**src/rtl/gnt_burst_pkg.sv**
```systemverilog
// Shared types and helpers for the grant-driven burst controller.
// Holds the FSM encoding and the one-hot grant decode used by the decoder.
package gnt_burst_pkg;

    localparam int ID_W    = 2;
    localparam int NUM_REQ = 4;

    typedef enum logic [1:0] {
        IDLE      = 2'd0,
        XFER      = 2'd1,
        DONE      = 2'd2,
        WAIT_DROP = 2'd3
    } state_t;

    // Returns {valid, id}; valid only when exactly one grant bit is set.
    function automatic logic [ID_W:0] onehot4(input logic [NUM_REQ-1:0] g);
        logic [ID_W:0] r;
        r = '0;
        case (g)
            4'b0001: r = {1'b1, 2'd0};
            4'b0010: r = {1'b1, 2'd1};
            4'b0100: r = {1'b1, 2'd2};
            4'b1000: r = {1'b1, 2'd3};
            default: r = '0;
        endcase
        return r;
    endfunction

endpackage

```
**src/rtl/gnt_onehot_dec.sv**
```systemverilog
// Decodes the arbiter's 4-bit grant vector into a single-grant valid/id pair
// and flags any cycle where more than one grant is high.
module gnt_onehot_dec
    import gnt_burst_pkg::*;
(
    input  logic [NUM_REQ-1:0] gnt,
    output logic               valid,
    output logic               multi,
    output logic [ID_W-1:0]    id
);

    logic [ID_W:0] dec;

    assign dec   = onehot4(gnt);
    assign valid = dec[ID_W];
    assign id    = dec[ID_W-1:0];
    // Clearing the lowest set bit leaves something only if two or more were set.
    assign multi = (gnt & (gnt - NUM_REQ'(1))) != '0;

endmodule

```
**src/rtl/gnt_burst_ctrl.sv**
```systemverilog
// Moves a burst of len_N beats from the granted requester onto one valid/ready
// output, then pulses done_N and waits for the grant to drop before re-arming.
module gnt_burst_ctrl
    import gnt_burst_pkg::*;
#(
    parameter int DATA_W  = 8,
    parameter int BEAT_W  = 4,
    parameter int TIMEOUT = 15
) (
    input  logic              clock,
    input  logic              reset,
    input  logic              gnt_0,
    input  logic              gnt_1,
    input  logic              gnt_2,
    input  logic              gnt_3,
    input  logic [BEAT_W-1:0] len_0,
    input  logic [BEAT_W-1:0] len_1,
    input  logic [BEAT_W-1:0] len_2,
    input  logic [BEAT_W-1:0] len_3,
    input  logic [DATA_W-1:0] data_0,
    input  logic [DATA_W-1:0] data_1,
    input  logic [DATA_W-1:0] data_2,
    input  logic [DATA_W-1:0] data_3,
    output logic              beat_rd_0,
    output logic              beat_rd_1,
    output logic              beat_rd_2,
    output logic              beat_rd_3,
    output logic              done_0,
    output logic              done_1,
    output logic              done_2,
    output logic              done_3,
    output logic              out_valid,
    input  logic              out_ready,
    output logic [DATA_W-1:0] out_data,
    output logic [ID_W-1:0]   out_id,
    output logic              out_last,
    output logic              err_onehot,
    output logic              err_timeout,
    output logic [1:0]        dbg_state
);

    localparam int STALL_W = $clog2(TIMEOUT + 1);
    localparam logic [STALL_W-1:0] STALL_LIM = STALL_W'(TIMEOUT - 1);

    logic [NUM_REQ-1:0] gnt;
    logic [BEAT_W-1:0]  len_arr  [NUM_REQ];
    logic [DATA_W-1:0]  data_arr [NUM_REQ];

    assign gnt      = {gnt_3, gnt_2, gnt_1, gnt_0};
    assign len_arr  = '{len_0, len_1, len_2, len_3};
    assign data_arr = '{data_0, data_1, data_2, data_3};

    logic            gnt_valid;
    logic            gnt_multi;
    logic [ID_W-1:0] gnt_id;

    gnt_onehot_dec u_dec (
        .gnt   (gnt),
        .valid (gnt_valid),
        .multi (gnt_multi),
        .id    (gnt_id)
    );

    state_t             state;
    logic [ID_W-1:0]    id;
    logic [BEAT_W-1:0]  remaining;
    logic [STALL_W-1:0] stall_cnt;
    logic [NUM_REQ-1:0] done_q;
    logic [NUM_REQ-1:0] beat_rd;
    logic               id_gnt;
    logic               hs;

    // Valid/ready: a beat moves in any cycle where out_valid and out_ready are
    // both high; out_valid, once raised, holds until that handshake (or an
    // abort/timeout), and out_data must not change while it waits.
    assign id_gnt = gnt[id];
    assign hs     = out_valid & out_ready;

    always_ff @(posedge clock or negedge reset) begin
        if (!reset) begin
            state       <= IDLE;
            id          <= '0;
            remaining   <= '0;
            stall_cnt   <= '0;
            done_q      <= '0;
            out_valid   <= 1'b0;
            err_onehot  <= 1'b0;
            err_timeout <= 1'b0;
        end else begin
            done_q <= '0;
            if (gnt_multi) begin
                err_onehot <= 1'b1;
            end
            case (state)
                IDLE: begin
                    if (gnt_valid) begin
                        id        <= gnt_id;
                        remaining <= len_arr[gnt_id];
                        stall_cnt <= '0;
                        if (len_arr[gnt_id] != '0) begin
                            state     <= XFER;
                            out_valid <= 1'b1;
                        end else begin
                            state  <= DONE;
                            done_q <= NUM_REQ'(1) << gnt_id;
                        end
                    end
                end
                XFER: begin
                    if (hs && remaining != '0) begin
                        remaining <= remaining - 1'b1;
                    end
                    // A withdrawn grant wins over everything else: quietly abandon.
                    if (!id_gnt) begin
                        state     <= IDLE;
                        out_valid <= 1'b0;
                        stall_cnt <= '0;
                    end else if (hs) begin
                        stall_cnt <= '0;
                        if (remaining == BEAT_W'(1)) begin
                            state     <= DONE;
                            out_valid <= 1'b0;
                            done_q    <= NUM_REQ'(1) << id;
                        end
                    end else if (stall_cnt == STALL_LIM) begin
                        err_timeout <= 1'b1;
                        state       <= DONE;
                        out_valid   <= 1'b0;
                        stall_cnt   <= '0;
                        done_q      <= NUM_REQ'(1) << id;
                    end else begin
                        stall_cnt <= stall_cnt + 1'b1;
                    end
                end
                DONE: begin
                    state <= WAIT_DROP;
                end
                WAIT_DROP: begin
                    if (!id_gnt) begin
                        state <= IDLE;
                    end
                end
                default: state <= IDLE;
            endcase
        end
    end

    assign beat_rd   = hs ? (NUM_REQ'(1) << id) : '0;
    assign beat_rd_0 = beat_rd[0];
    assign beat_rd_1 = beat_rd[1];
    assign beat_rd_2 = beat_rd[2];
    assign beat_rd_3 = beat_rd[3];

    assign done_0 = done_q[0];
    assign done_1 = done_q[1];
    assign done_2 = done_q[2];
    assign done_3 = done_q[3];

    // Data is gated so the bus reads zero whenever no beat is offered.
    assign out_data  = out_valid ? data_arr[id] : '0;
    assign out_id    = id;
    assign out_last  = out_valid && (remaining == BEAT_W'(1));
    assign dbg_state = state;

endmodule

```
**config.mk**
```make
export PLATFORM = ihp-sg13g2
export DESIGN_NAME = gnt_burst_ctrl
export DESIGN_NICKNAME = d
export VERILOG_FILES = /design/src/rtl/gnt_burst_pkg.sv /design/src/rtl/gnt_onehot_dec.sv /design/src/rtl/gnt_burst_ctrl.sv
export SDC_FILE = /design/constraint.sdc
export NUM_CORES = 1
export LEC_CHECK = 0
export BUFFER_PORTS_ARGS = -buffer_cell sg13g2_buf_2
export CORE_MARGIN = 35
export CORE_UTILIZATION = 50
export CTS_CLUSTER_SIZE = 4
export DETAILED_ROUTE_END_ITERATION = 8
export GPL_ROUTABILITY_DRIVEN = 0
export PLACE_DENSITY = 0.81
export SYNTH_ARGS = -nofsm -noshare
export SYNTH_HDL_FRONTEND = slang
export SYNTH_SLANG_ARGS = --single-unit
```
**constraint.sdc**
```tcl
create_clock -name clock -period 1.7 [get_ports clock]
set_input_delay 0.51 -clock clock [delete_from_list [all_inputs] [get_ports clock]]
set_output_delay 0.51 -clock clock [all_outputs]
set_load 0.01 [all_outputs]
```
======== Word level (Yosys, flattened, before mapping) ========
Index checks and enable logic that the tools add are counted.
word-level totals
  register bits after elaboration ......... 19
  bits of input ports ..................... 55
  logic and storage cells ................. 90
operators by class
  add/sub/neg operators ................... 3
  magnitude comparators ................... 3
  equality and inequality tests ........... 15
  shift operators ......................... 2
  mux-type cells .......................... 41
  bitwise gates (word level) .............. 5
  reductions and logical operators ........ 13
operators by type and width
  kind                                                                    number
  4-bit two-way mux                                                       15
  8-bit two-way mux                                                       3
  4-bit case mux with 2 select lines                                      3
  8-bit binary-select mux with 2-bit select                               1
  2-bit two-way mux                                                       7
  3-bit case mux with 4 select lines                                      1
  4-bit nonzero test                                                      3
  4-bit binary-select mux with 2-bit select                               1
  4-bit by 1-bit equality test with 1-bit output (second input constant)  2
  4-bit equality test (second input constant)                             2
  4-bit != test (second input constant)                                   2
  2-bit case mux with 4 select lines                                      1
  4-bit AND reduction                                                     2
  1-bit by 2-bit << shifter with 4-bit output (first input constant)      2
  4-bit by 1-bit subtractor with 4-bit output (second input constant)     2
  1-bit two-way mux                                                       7
  3-bit >= comparator (second input constant)                             2
  2-bit != test (second input constant)                                   3
  2-bit NOT with 3-bit output                                             2
  5-bit AND reduction                                                     1
  4-bit by 1-bit adder with 4-bit output (second input constant)          1
  4-bit AND                                                               1
  2-bit equality test (second input constant)                             2
  4-bit by 2-bit equality test with 1-bit output (second input constant)  1
  13 further kinds                                                        15

======== Logic depth before layout (Yosys ltp) ========
Gate-level depths: netlist (run 1).
  depth in word-level cells ............... 10
  mapped depth ............................ 7

======== Hierarchy ========
Synthesis (run 1) repeated with hierarchy kept, for this count alone.
unflattened totals
  cells, all modules ...................... 147
  area, all modules ....................... 2536.5 sq um
modules (own cells, without submodules)
  module          times used  cells an instance  area an instance (sq um)  sequential area each (sq um)
  gnt_burst_ctrl  1           136                2418.6                    930.8
  gnt_onehot_dec  1           11                 117.9                     0.0

======== Worst setup path after synthesis (run 1) ========
Ideal clock, no wire load.
  path kind ............................... input to register
  from .................................... input gnt_3
  to ...................................... register state[1] (netlist: dbg_state[1])
  arrival ................................. 1.441 ns
  path slack .............................. 0.121 ns
  cell stages on the path ................. 6
  cells stage by stage .................... buf_8 xor2_1 a22oi_1 a221oi_1 nand4_1 a221oi_1
on the way
  word-level cells in the longest chain between the ends .. 10
  elaborated cells on any way between the ends .. 21
  those cells by class .................... eq/ne: 8; mux: 10; bitwise: 1; reduce/logical: 2
RTL lines
  element                                                line                   text
  start, declared                                        gnt_burst_ctrl.sv:15   input logic gnt_3,
  4-bit equality test (tied with other cells)            gnt_burst_pkg.sv:19    case (g)
  3-bit case mux with 4 select lines                     gnt_burst_pkg.sv:19
  2-bit NOT with 3-bit output (not written as such)      gnt_burst_ctrl.sv:100  if (len_arr[gnt_id] != '0) begin
  4-bit binary-select mux with 2-bit select              gnt_burst_ctrl.sv:100
  4-bit two-way mux (not written as such) (2 in series)  gnt_burst_ctrl.sv:100
  4-bit nonzero test                                     gnt_burst_ctrl.sv:100
  2-bit two-way mux                                      gnt_burst_ctrl.sv:100
  2-bit two-way mux                                      gnt_burst_ctrl.sv:96   if (gnt_valid) begin
  2-bit case mux with 4 select lines                     gnt_burst_ctrl.sv:94   case (state)
  end signal, assigned                                   gnt_burst_ctrl.sv:101  state <= XFER;
  end signal, assigned                                   gnt_burst_ctrl.sv:104  state <= DONE;
  end signal, assigned                                   gnt_burst_ctrl.sv:115  state <= IDLE;
  end, declared                                          gnt_burst_ctrl.sv:64   state_t state;
Several ways; a longest one is shown, not always the timed one. The select of a mux whose other input is x is not followed.
A chain may end at the register's enable or synchronous reset.

======== Worst setup path in the final report (run 1) ========
  from .................................... register id[0] (netlist: out_id[0])
  to ...................................... output out_data[1]
on the way
  word-level cells in the longest chain between the ends .. 5
RTL lines
  element                                                line                   text
  start, declared                                        gnt_burst_ctrl.sv:65   logic [ID_W-1:0] id;
  start signal, assigned                                 gnt_burst_ctrl.sv:97   id <= gnt_id;
  2-bit NOT with 3-bit output (not written as such)      gnt_burst_ctrl.sv:160  assign out_data = out_valid ? data_arr[id] : '0;
  8-bit binary-select mux with 2-bit select              gnt_burst_ctrl.sv:160
  8-bit two-way mux (not written as such) (2 in series)  gnt_burst_ctrl.sv:160
  8-bit two-way mux                                      gnt_burst_ctrl.sv:160
  end, declared                                          gnt_burst_ctrl.sv:34   output logic [DATA_W-1:0] out_data,
No other way between the ends. The select of a mux whose other input is x is not followed.

==> impl_metrics.py, run 1 <==
metrics = {
    "critical_path": {
        "regToRegEndpoint": "done_q[0]$_DFF_PN0_",
        "setup.worst_path.start_class": "flip-flop",
        "r2r.worst_path.cells": 6,
        "worst_ep_required_time_ns": 1.19,
        "cp.arrival_ns": 1.12,
        "timing.critical_path.fanout_max": 8,
        "setup.worst_path.class": "reg2out",
        "critPathCaptureType": "output port",
        "reg2reg_slack_ns": 0.29,
        "critical_path.reg2reg.startpoint": "out_id[0]$_DFFE_PN0P_",
    },
    "clocking": {
        "cts_buffers": 5,
        "cts.hold.buffers_added": 0,
        "root_buffer": "sg13g2_buf_4",
        "clkSinkCount": 19,
        "htree_num_levels": 2,
        "number_of_post_cts_setup_repair_buffers": 0,
        "path_clk_slew_ns": 0.04,
        "post_cts_resize_count": 0,
        "cts_buffer_depth": 2,
        "clock_latency_ns": 0.19,
        "tritoncts_clock_tree": "built",
    },
    "yosys": {
        "netlist_instances": 188,
        "yosys.area.top_type_share": 0.326,
        "syn_nets": 243,
        "yosys_warnings": 1,
        "synth_top_cell_by_area": "sg13g2_dfrbpq_1",
        "post_synth.cell_area_avg_um2": 15.2,
        "post_synth_main_area_contributors": "sg13g2_dfrbpq_1 (33%), sg13g2_mux4_1 (12%), sg13g2_o21ai_1 (5.4%)",
        "synth_seq_cells": 19,
        "seq_area_frac_synth": 0.326,
        "syn-cell-area_mm2": 0.00286,
        "yosys.cell_types.count": 30,
    },
    "global_routing": {
        "grt_first_pass_wirelength_um": 12500,
        "grt_start_max_net_pins": 9,
        "global_router_s_overall_resource_usage": 0.0540,
        "antenna_violations_before_repair": 0,
        "grt_remaining_overflow": 0,
        "vias_in_the_first_global_route": 1757,
    },
    "placed_design": {
        "dpl-instance-area_mm2": 0.00361,
        "dp_hpwl_um": 7660,
        "port_buffers": 78,
        "post-place-ws_ns": 0.0515,
    },
    "die": {
        "number_of_well_taps": 0,
        "floorplan_core_area_mm2": 0.00541,
        "initial_core_util": 0.528,
        "die-area_mm2": 0.0212,
        "std_cell_rows": 19,
        "floorplan.io_pins": 79,
        "die_w_um": 146,
        "chipHeight_um": 146,
    },
    "finish": {
        "top_library_cells_by_usage_in_the_layout_fill_and_taps_aside": "sg13g2_buf_2 (79), sg13g2_buf_1 (24), sg13g2_dfrbpq_1 (19), sg13g2_o21ai_1 (17), sg13g2_nand3_1 (14)",
        "filler_cell_count": 291,
        "mostFrequentLayoutCell": "sg13g2_buf_2",
        "area_growth_pct": 28.9,
        "num-nets-final": 342,
        "antenna-diode-count": 0,
        "final_layout_size_suffix_gt1_frac": 0.301,
        "finalInstanceArea_mm2": 0.00369,
        "layout.core_utilization": 0.681,
    },
    "power": {
        "largest_voltage_drop_on_the_vdd_net_v": 0.00938,
        "power_leakage_nw": 126,
        "p_per_area_mw_per_mm2": 466,
    },
    "min_path": {
        "worstHoldEndpoint": "err_timeout$_DFFE_PN0P_",
        "hold_start": "err_timeout$_DFFE_PN0P_",
        "hp-class": "reg2reg",
        "min_path_cells": 1,
    },
    "routing": {
        "drt_first_pass_iters": 4,
        "dr_wl_metal4_um": 317,
        "route.antenna.remaining_nets": 0,
        "postRouteWirelength_um": 8830,
        "drc_errors": 0,
        "post_drt_wl_per_cell_um": 30.9,
        "detail_route.iter0.violations": 111,
        "top_layer": "Metal5",
        "vias": 1782,
        "detailroute.wirelength.metal3_um": 3450,
        "wl_metal2_um": 5060,
        "vias_per_cell": 6.23,
    },
    "timing": {
        "transition_time_at_the_pin_with_the_least_slew_margin_ns": 0.301,
        "timing.final.crit_period_ns": 1.63,
        "final.setup_skew_ns": 0.00998,
        "setup_repair_after_global_routing_missed_its_margin": "false",
        "maxSlewViolCount": 0,
        "pins_over_their_fanout_limit": 0,
        "worst_slack_ns": 0.0681,
        "fin_tns_setup_ns": 0,
        "relSlewSlack": 0.880,
        "finalHoldViolCount": 0,
        "fmaxAchievable_mhz": 613,
        "finalSetupViolations": 0,
        "final.period_utilization": 0.960,
    },
    "run": {
        "drv_cap": 0,
    },
    "status": {
        "status": "finished clean",
    },
}
## state kept, by name, summed over array words and instances (netlist names)
signal       cells
dbg_state        2
out_id           2
done_q           4
remaining        4
out_valid        1
err_timeout      1
err_onehot       1
stall_cnt        4
## worst max-delay path by stage
stage                                      from                       end  slack, ns  cells after the start
final                     out_id[0]$_DFFE_PN0P_               out_data[1]       0.07                      4
after global routing      out_id[0]$_DFFE_PN0P_               out_data[1]       0.02                      4
after CTS                 out_id[0]$_DFFE_PN0P_               out_data[1]       0.06                      4
after detailed placement                  gnt_1  dbg_state[0]$_DFFE_PN0P_       0.05                      8
after global placement                    gnt_3  dbg_state[1]$_DFFE_PN0P_       0.08                      7
after floorplan                           gnt_3  dbg_state[1]$_DFFE_PN0P_       0.12                      6
## synthesized netlist by cell type, drive strengths merged
| cell | number |
|---|---|
| a21oi | 9 |
| and2 | 10 |
| nand2 | 9 |
| and4 | 3 |
| a22oi | 4 |
| a221oi | 7 |
| nand3 | 14 |
| or3 | 3 |
| nand4 | 5 |
| a21o | 8 |
| mux4 | 9 |
| nand2b | 5 |
| inv | 12 |
| nor3 | 11 |
| nand3b | 9 |
| xor2 | 1 |
| nor2 | 11 |
| and3 | 3 |
| nor4 | 2 |
| buf | 11 |
| or2 | 4 |
| dfrbpq | 19 |
| nor2b | 2 |
| o21ai | 17 |
## metal layers
| layer | track usage | vias to the layer above |
|---|---|---|
| Metal3 | 0.0780 | 51 |
| Metal4 | 0 | 2 |
| Metal1 | - | 918 |
| Metal5 | 0 | - |
| Metal2 | 0.145 | 811 |
## cells by family after synthesis
kind of cell	Yosys count	share of synthesized area
AND/OR/NAND/NOR	91	0.308
XOR/XNOR	1	0.00508
buffers and inverters	23	0.0730
flip-flops	19	0.326
AO/OA/AOI/OAI	45	0.169
multiplexers	9	0.120
## power breakdown
part / switching [mW] / internal [mW]
logic: 0.373 / 0.316
clock network: 0.101 / 0.110
registers: 0.0762 / 0.741
total: 0.550 / 1.17
## per-stage QoR
| step | instances | total power [mW] | hold slack, ns |
|---|---|---|---|
| floorplan | 188 | 1.26 | 0.278 |
| global placement | 280 | 1.49 | 0.274 |
| detailed placement | 280 | 1.51 | 0.279 |
| CTS | 286 | 1.72 | 0.289 |
| global route | 286 | 1.80 | 0.300 |
| finish | 286 | 1.72 | 0.285 |
## worst max-delay path: stages, from the launching register on
cell             delay, ns
sg13g2_dfrbpq_1       0.18
sg13g2_buf_1          0.26
sg13g2_mux4_1         0.31
sg13g2_and2_1         0.09
sg13g2_buf_2          0.09
## layout make-up
| type | instances | area, um2 | share of cell area |
|---|---|---|---|
| multi-input combinational | 146 | 1720 | 0.467 |
| sequential | 19 | 931 | 0.253 |
| timing repair buffer | 103 | 891 | 0.242 |
| clock buffer | 5 | 72.6 | 0.0197 |
| inverter | 12 | 65.3 | 0.0177 |
| clock inverter | 1 | 5.44 | 0.00148 |
(Power assumes the default switching activity.)
==> run 2: changes to the inputs <==
--- a/config.mk
+++ b/config.mk
@@ -5,9 +5,10 @@
 export SDC_FILE = /design/constraint.sdc
 export NUM_CORES = 1
 export LEC_CHECK = 0
+export ABC_AREA = 1
 export BUFFER_PORTS_ARGS = -buffer_cell sg13g2_buf_2
 export CORE_MARGIN = 35
-export CORE_UTILIZATION = 50
+export CORE_UTILIZATION = 49
 export CTS_CLUSTER_SIZE = 4
 export DETAILED_ROUTE_END_ITERATION = 8
 export GPL_ROUTABILITY_DRIVEN = 0
==> impl_metrics.py, run 2 <==
metrics = {
    "run": {
        "drv_cap": 0,
    },
    "timing": {
        "maxSlewViolCount": 0,
        "final.setup_skew_ns": 0.00363,
        "timing.final.crit_period_ns": 1.55,
        "setup_repair_after_global_routing_missed_its_margin": "false",
        "relSlewSlack": 0.908,
        "finalSetupViolations": 0,
        "transition_time_at_the_pin_with_the_least_slew_margin_ns": 0.230,
        "finalHoldViolCount": 0,
        "worst_slack_ns": 0.149,
        "fmaxAchievable_mhz": 645,
        "final.period_utilization": 0.912,
        "pins_over_their_fanout_limit": 0,
        "hold-worst-slack_ns": 0.283,
    },
    "critical_path": {
        "crit_buf_inv": 3,
        "path_delay_family": "buffers and inverters",
        "slowest_delay_ns": 0.22,
        "worst_ep_required_time_ns": 1.19,
        "critPathCaptureType": "output port",
        "setup.worst_path.class": "reg2out",
        "cp_slowest_cell": "sg13g2_dfrbpq_1",
        "worst_path_cell_chain": "inv_1 > nor2_2 > buf_1 > a22oi_1 > a21oi_1 > buf_2",
        "regToRegEndpoint": "stall_cnt[2]$_DFFE_PN0P_",
        "r2r.worst_path.cells": 9,
        "timing.critical_path.fanout_max": 6,
        "setup.worst_path.start_class": "flip-flop",
        "cp.arrival_ns": 1.04,
        "critical_path.reg2reg.startpoint": "out_id[1]$_DFFE_PN0P_",
        "reg2reg_slack_ns": 0.33,
    },
    "finish": {
        "filler_cell_count": 307,
        "biggestRegsByFlops": "done_q (4), remaining (4), stall_cnt (4)",
        "final_layout_size_suffix_gt1_frac": 0.310,
        "area_growth_pct": 33.3,
        "mostFrequentLayoutCell": "sg13g2_buf_2",
        "top_library_cells_by_usage_in_the_layout_fill_and_taps_aside": "sg13g2_buf_2 (84), sg13g2_nand2_1 (54), sg13g2_nand3_1 (25), sg13g2_nor2_1 (22), sg13g2_a22oi_1 (21)",
        "num-nets-final": 388,
        "antenna-diode-count": 0,
    },
    "die": {
        "floorplan_core_area_mm2": 0.00538,
        "floorplan.io_pins": 79,
        "std_cell_rows": 19,
        "chipHeight_um": 145,
        "number_of_well_taps": 0,
        "die_w_um": 145,
        "die-area_mm2": 0.0210,
        "initial_core_util": 0.512,
    },
    "clocking": {
        "path_clk_slew_ns": 0.04,
        "clock_latency_ns": 0.18,
        "tritoncts_clock_tree": "built",
        "clkSinkCount": 19,
        "root_buffer": "sg13g2_buf_4",
        "htree_num_levels": 2,
        "cts_buffers": 5,
        "cts.hold.buffers_added": 0,
        "number_of_post_cts_setup_repair_buffers": 0,
        "cts_buffer_depth": 2,
        "post_cts_resize_count": 0,
    },
    "power": {
        "largest_voltage_drop_on_the_vdd_net_v": 0.00400,
        "p_per_area_mw_per_mm2": 535,
        "power_leakage_nw": 122,
        "fin_total_pwr_mw": 1.96,
    },
    "yosys": {
        "synth_flop_cell": "sg13g2_dfrbpq_1",
        "synth_seq_cells": 19,
        "post_synth.cell_area_avg_um2": 12.2,
        "seq_area_frac_synth": 0.338,
        "post_synth_main_area_contributors": "sg13g2_dfrbpq_1 (34%), sg13g2_nand2_1 (14%), sg13g2_a22oi_1 (8.3%)",
        "syn_nets": 281,
        "post-synth-top-count-cell": "sg13g2_nand2_1",
        "syn-cell-area_mm2": 0.00275,
        "netlist_instances": 226,
        "yosys_warnings": 1,
        "synth_top_cell_by_area": "sg13g2_dfrbpq_1",
        "netlist_top_cells_count": "sg13g2_nand2_1 (54), sg13g2_nand3_1 (25), sg13g2_nor2_1 (22), sg13g2_a22oi_1 (21)",
        "yosys.area.top_type_share": 0.338,
        "yosys.cell_types.count": 24,
    },
    "routing": {
        "vias_per_cell": 5.65,
        "postRouteWirelength_um": 8320,
        "route.antenna.remaining_nets": 0,
        "post_drt_wl_per_cell_um": 25.1,
        "detail_route.iter0.violations": 145,
        "vias": 1877,
        "drc_errors": 0,
        "drt_first_pass_iters": 4,
    },
    "status": {
        "status": "finished clean",
    },
    "global_routing": {
        "grt_first_pass_wirelength_um": 12200,
        "grt_remaining_overflow": 0,
        "antenna_violations_before_repair": 0,
        "global_router_s_overall_resource_usage": 0.0515,
        "vias_in_the_first_global_route": 1811,
        "grt_start_max_net_pins": 9,
    },
    "placed_design": {
        "port_buffers": 78,
        "post-place-ws_ns": -0.0129,
        "dp_hpwl_um": 7310,
    },
    "min_path": {
        "worstHoldEndpoint": "err_timeout$_DFFE_PN0P_",
        "min_path_cells": 1,
        "hold_start": "err_timeout$_DFFE_PN0P_",
        "hp-class": "reg2reg",
    },
}
## run 2: cell count changes after synthesis, sizes merged, moves of 6 or more
cell / previous run / this run
and2: 10 / 1
a22oi: 4 / 21
nand3: 14 / 25
a221oi: 7 / 1
nor2: 11 / 26
nor3: 11 / 5
mux4: 9 / 0
o21ai: 17 / 9
a21oi: 9 / 17
a21o: 8 / 0
buf: 11 / 4
nand2: 9 / 61
inv: 12 / 21
## run 2: worst reg2reg max path: stages, from the launching register on
cell and delay [ns]:
sg13g2_dfrbpq_1 0.22, sg13g2_inv_1 0.08, sg13g2_nor2_2 0.12, sg13g2_buf_1 0.16, sg13g2_a22oi_1 0.08, sg13g2_nand3_1 0.08, sg13g2_nand2_1 0.12, sg13g2_nor2_1 0.11
sg13g2_a21oi_1 0.14, sg13g2_nor3_1 0.13
## run 2: worst max path at each step
stage	from	endpoint	slack [ns]	cells after the start
CTS	out_id[0]$_DFFE_PN0P_	out_data[3]	0.06	6
finish	out_id[1]$_DFFE_PN0P_	out_data[6]	0.15	6
floorplan	gnt_0	stall_cnt[3]$_DFFE_PN0P_	0.23	11
detailed placement	gnt_1	done_q[0]$_DFF_PN0_	-0.01	11
global route	out_id[1]$_DFFE_PN0P_	out_data[0]	0.01	7
global placement	gnt_1	out_valid$_DFFE_PN0P_	0.03	12
## run 2: report_power, final
group / switching (mW) / internal [mW]
clock: 0.0967 / 0.110
sequential: 0.0787 / 0.783
combinational: 0.533 / 0.361
total: 0.709 / 1.25
## run 2: per-layer routing
metal / global-route usage / up-vias / routed length (um)
Metal1: - / 997 / -
Metal2: 0.137 / 845 / 4740
Metal3: 0.0756 / 35 / 3390
Metal4: 0 / 0 / 184
Metal5: 0 / - / 0
## run 2: logic make-up after synthesis
logic type | after synthesis | share of synthesized area
xor gates and xnor gates | 3 | 0.0158
buffers and inverters | 25 | 0.0719
and+or+nand+nor | 130 | 0.394
AOI/OAI and AO/OA | 48 | 0.174
DFF | 19 | 0.338
muxes | 1 | 0.00659
## run 2: area by class of cell
| type | instances | area [um2] | share of cell area |
|---|---|---|---|
| clock buffers | 5 | 72.6 | 0.0198 |
| multi-input cells | 182 | 1620 | 0.443 |
| inverters | 21 | 129 | 0.0351 |
| repair buffers | 104 | 907 | 0.247 |
| clock inverters | 1 | 5.44 | 0.00148 |
| flip-flops and latches | 19 | 931 | 0.254 |
## run 2: per-stage QoR
step / cell area, um2 / std cells / utilization / setup TNS (ns)
final: 3670 / 332 / 0.682 / 0
after global routing: 3670 / 332 / 0.682 / 0
after CTS: 3670 / 332 / 0.682 / 0
after detailed placement: 3590 / 326 / 0.667 / -0.0129
after global placement: 3590 / 326 / 0.667 / 0
after floorplan: 2750 / 226 / - / 0
==> run 3: changes to the inputs <==
--- a/config.mk
+++ b/config.mk
@@ -8,11 +8,11 @@
 export ABC_AREA = 1
 export BUFFER_PORTS_ARGS = -buffer_cell sg13g2_buf_2
 export CORE_MARGIN = 35
-export CORE_UTILIZATION = 49
+export CORE_UTILIZATION = 30
 export CTS_CLUSTER_SIZE = 4
 export DETAILED_ROUTE_END_ITERATION = 8
 export GPL_ROUTABILITY_DRIVEN = 0
-export PLACE_DENSITY = 0.81
+export PLACE_DENSITY = 0.53
 export SYNTH_ARGS = -nofsm -noshare
 export SYNTH_HDL_FRONTEND = slang
 export SYNTH_SLANG_ARGS = --single-unit
==> impl_metrics.py, run 3 (same netlist as run 2, synthesis figures left out) <==
metrics = {
    "finish": {
        "finalInstanceArea_mm2": 0.00374,
        "antenna-diode-count": 0,
        "area_growth_pct": 35.9,
        "top_library_cells_by_usage_in_the_layout_fill_and_taps_aside": "sg13g2_buf_2 (81), sg13g2_nand2_1 (54), sg13g2_buf_1 (30), sg13g2_nand3_1 (25), sg13g2_nor2_1 (22)",
        "num-nets-final": 396,
        "biggestRegsByFlops": "done_q (4), remaining (4), stall_cnt (4)",
        "final_layout_size_suffix_gt1_frac": 0.303,
        "mostFrequentLayoutCell": "sg13g2_buf_2",
    },
    "min_path": {
        "hp-class": "reg2reg",
    },
    "timing": {
        "timing.final.crit_period_ns": 1.58,
        "finalHoldViolCount": 0,
        "transition_time_at_the_pin_with_the_least_slew_margin_ns": 0.221,
        "final.setup_skew_ns": 0.00561,
        "final.period_utilization": 0.927,
        "finalSetupViolations": 0,
        "maxSlewViolCount": 0,
        "fmaxAchievable_mhz": 634,
        "pins_over_their_fanout_limit": 0,
        "setup_repair_after_global_routing_missed_its_margin": "false",
        "relSlewSlack": 0.912,
    },
    "global_routing": {
        "grt_first_pass_wirelength_um": 13200,
        "grt_remaining_overflow": 0,
        "vias_in_the_first_global_route": 1865,
        "grt_start_max_net_pins": 9,
        "antenna_violations_before_repair": 0,
        "global_router_s_overall_resource_usage": 0.0431,
    },
    "clocking": {
        "clock_latency_ns": 0.19,
        "clkSinkCount": 19,
        "cts_buffer_depth": 2,
        "root_buffer": "sg13g2_buf_4",
        "cts.hold.buffers_added": 0,
        "htree_num_levels": 2,
        "path_clk_slew_ns": 0.04,
        "cts_buffers": 5,
        "tritoncts_clock_tree": "built",
    },
    "die": {
        "die_w_um": 166,
        "die-area_mm2": 0.0275,
        "initial_core_util": 0.318,
        "floorplan.io_pins": 79,
        "chipHeight_um": 166,
        "std_cell_rows": 24,
        "floorplan_core_area_mm2": 0.00867,
        "number_of_well_taps": 0,
    },
    "critical_path": {
        "setup.worst_path.class": "reg2out",
        "setup.worst_path.start_class": "flip-flop",
        "critPathCaptureType": "output port",
        "cp.arrival_ns": 1.07,
        "reg2reg_slack_ns": 0.45,
        "timing.critical_path.fanout_max": 6,
        "worst_ep_required_time_ns": 1.19,
    },
    "routing": {
        "route.antenna.remaining_nets": 0,
        "detail_route.iter0.violations": 116,
        "post_drt_wl_per_cell_um": 26.5,
        "drt_first_pass_iters": 4,
        "vias_per_cell": 5.47,
        "postRouteWirelength_um": 9000,
        "drc_errors": 0,
        "vias": 1859,
    },
    "power": {
        "power_leakage_nw": 320,
        "p_per_area_mw_per_mm2": 530,
        "fin_total_pwr_mw": 1.98,
        "largest_voltage_drop_on_the_vdd_net_v": 0.00490,
    },
    "status": {
        "status": "finished clean",
    },
    "placed_design": {
        "dp_hpwl_um": 7890,
        "port_buffers": 78,
        "dpl-instance-area_mm2": 0.00362,
    },
    "run": {
        "drv_cap": 0,
    },
}
[run 3: changes by cell type in the layout (fill, tap and decap cells not counted), sizes merged]
cell / change
buf: +8
[run 3: path summary, 6_finish.rpt]
kind,from,endpoint,cells after the start
min reg2reg,err_timeout$_DFFE_PN0P_,err_timeout$_DFFE_PN0P_,1
min,err_timeout$_DFFE_PN0P_,err_timeout$_DFFE_PN0P_,1
min in group asynchronous,reset,stall_cnt[0]$_DFFE_PN0P_,1
max,out_id[1]$_DFFE_PN0P_,out_data[3],6
max in group asynchronous,reset,done_q[3]$_DFF_PN0_,2
max reg2reg,out_id[1]$_DFFE_PN0P_,stall_cnt[2]$_DFFE_PN0P_,9
[run 3: layer usage]
metal | wire length, um | GRT usage | vias up | share of wire
Metal1 | - | - | 1018 | -
Metal2 | 5210 | 0.113 | 822 | 0.58
Metal3 | 3690 | 0.0647 | 19 | 0.41
Metal4 | 95 | 0 | 0 | 0.011
Metal5 | 0 | 0 | - | 0
[run 3: layout make-up]
| cell class | count | area [um2] |
|---|---|---|
| timing repair buffer | 112 | 976 |
| clock inverter | 1 | 5.44 |
| multi-input combinational | 182 | 1620 |
| fill | 583 | 4920 |
| clock buffer | 5 | 72.6 |
| inverter | 21 | 131 |
| sequential | 19 | 933 |
[run 3: worst max-delay path, cell delays in order, from the launching register on]
cell and delay (ns):
sg13g2_dfrbpq_1 0.23, sg13g2_inv_1 0.08, sg13g2_nor2_2 0.13, sg13g2_buf_1 0.16
sg13g2_a22oi_1 0.08, sg13g2_a21oi_1 0.09, sg13g2_buf_2 0.11
[run 3: what timing repair did]
action                                 in CTS  in global routing
setup endpoints to repair                   0                 13
gates resized for setup                     0                  4
endpoints found under the hold margin       0                  0
setup buffers                               0                  5
[run 3: report_power, final]
part           switching [mW]  total (mW)  internal (mW)
combinational           0.543       0.914          0.370
clock                  0.0988       0.209          0.110
sequential             0.0743       0.859          0.785
total                   0.716        1.98           1.26
[run 3: per-stage QoR]
step	std cells	setup slack [ns]	hold slack, ns	utilization	TNS (ns)
after floorplan	226	0.230	0.280	-	0
after global placement	329	-0.0465	0.273	0.418	-0.253
after detailed placement	329	-0.0667	0.277	0.418	-0.329
after CTS	335	0.0190	0.289	0.427	0
after global routing	340	0.00603	0.314	0.432	0
final	340	0.124	0.283	0.432	0
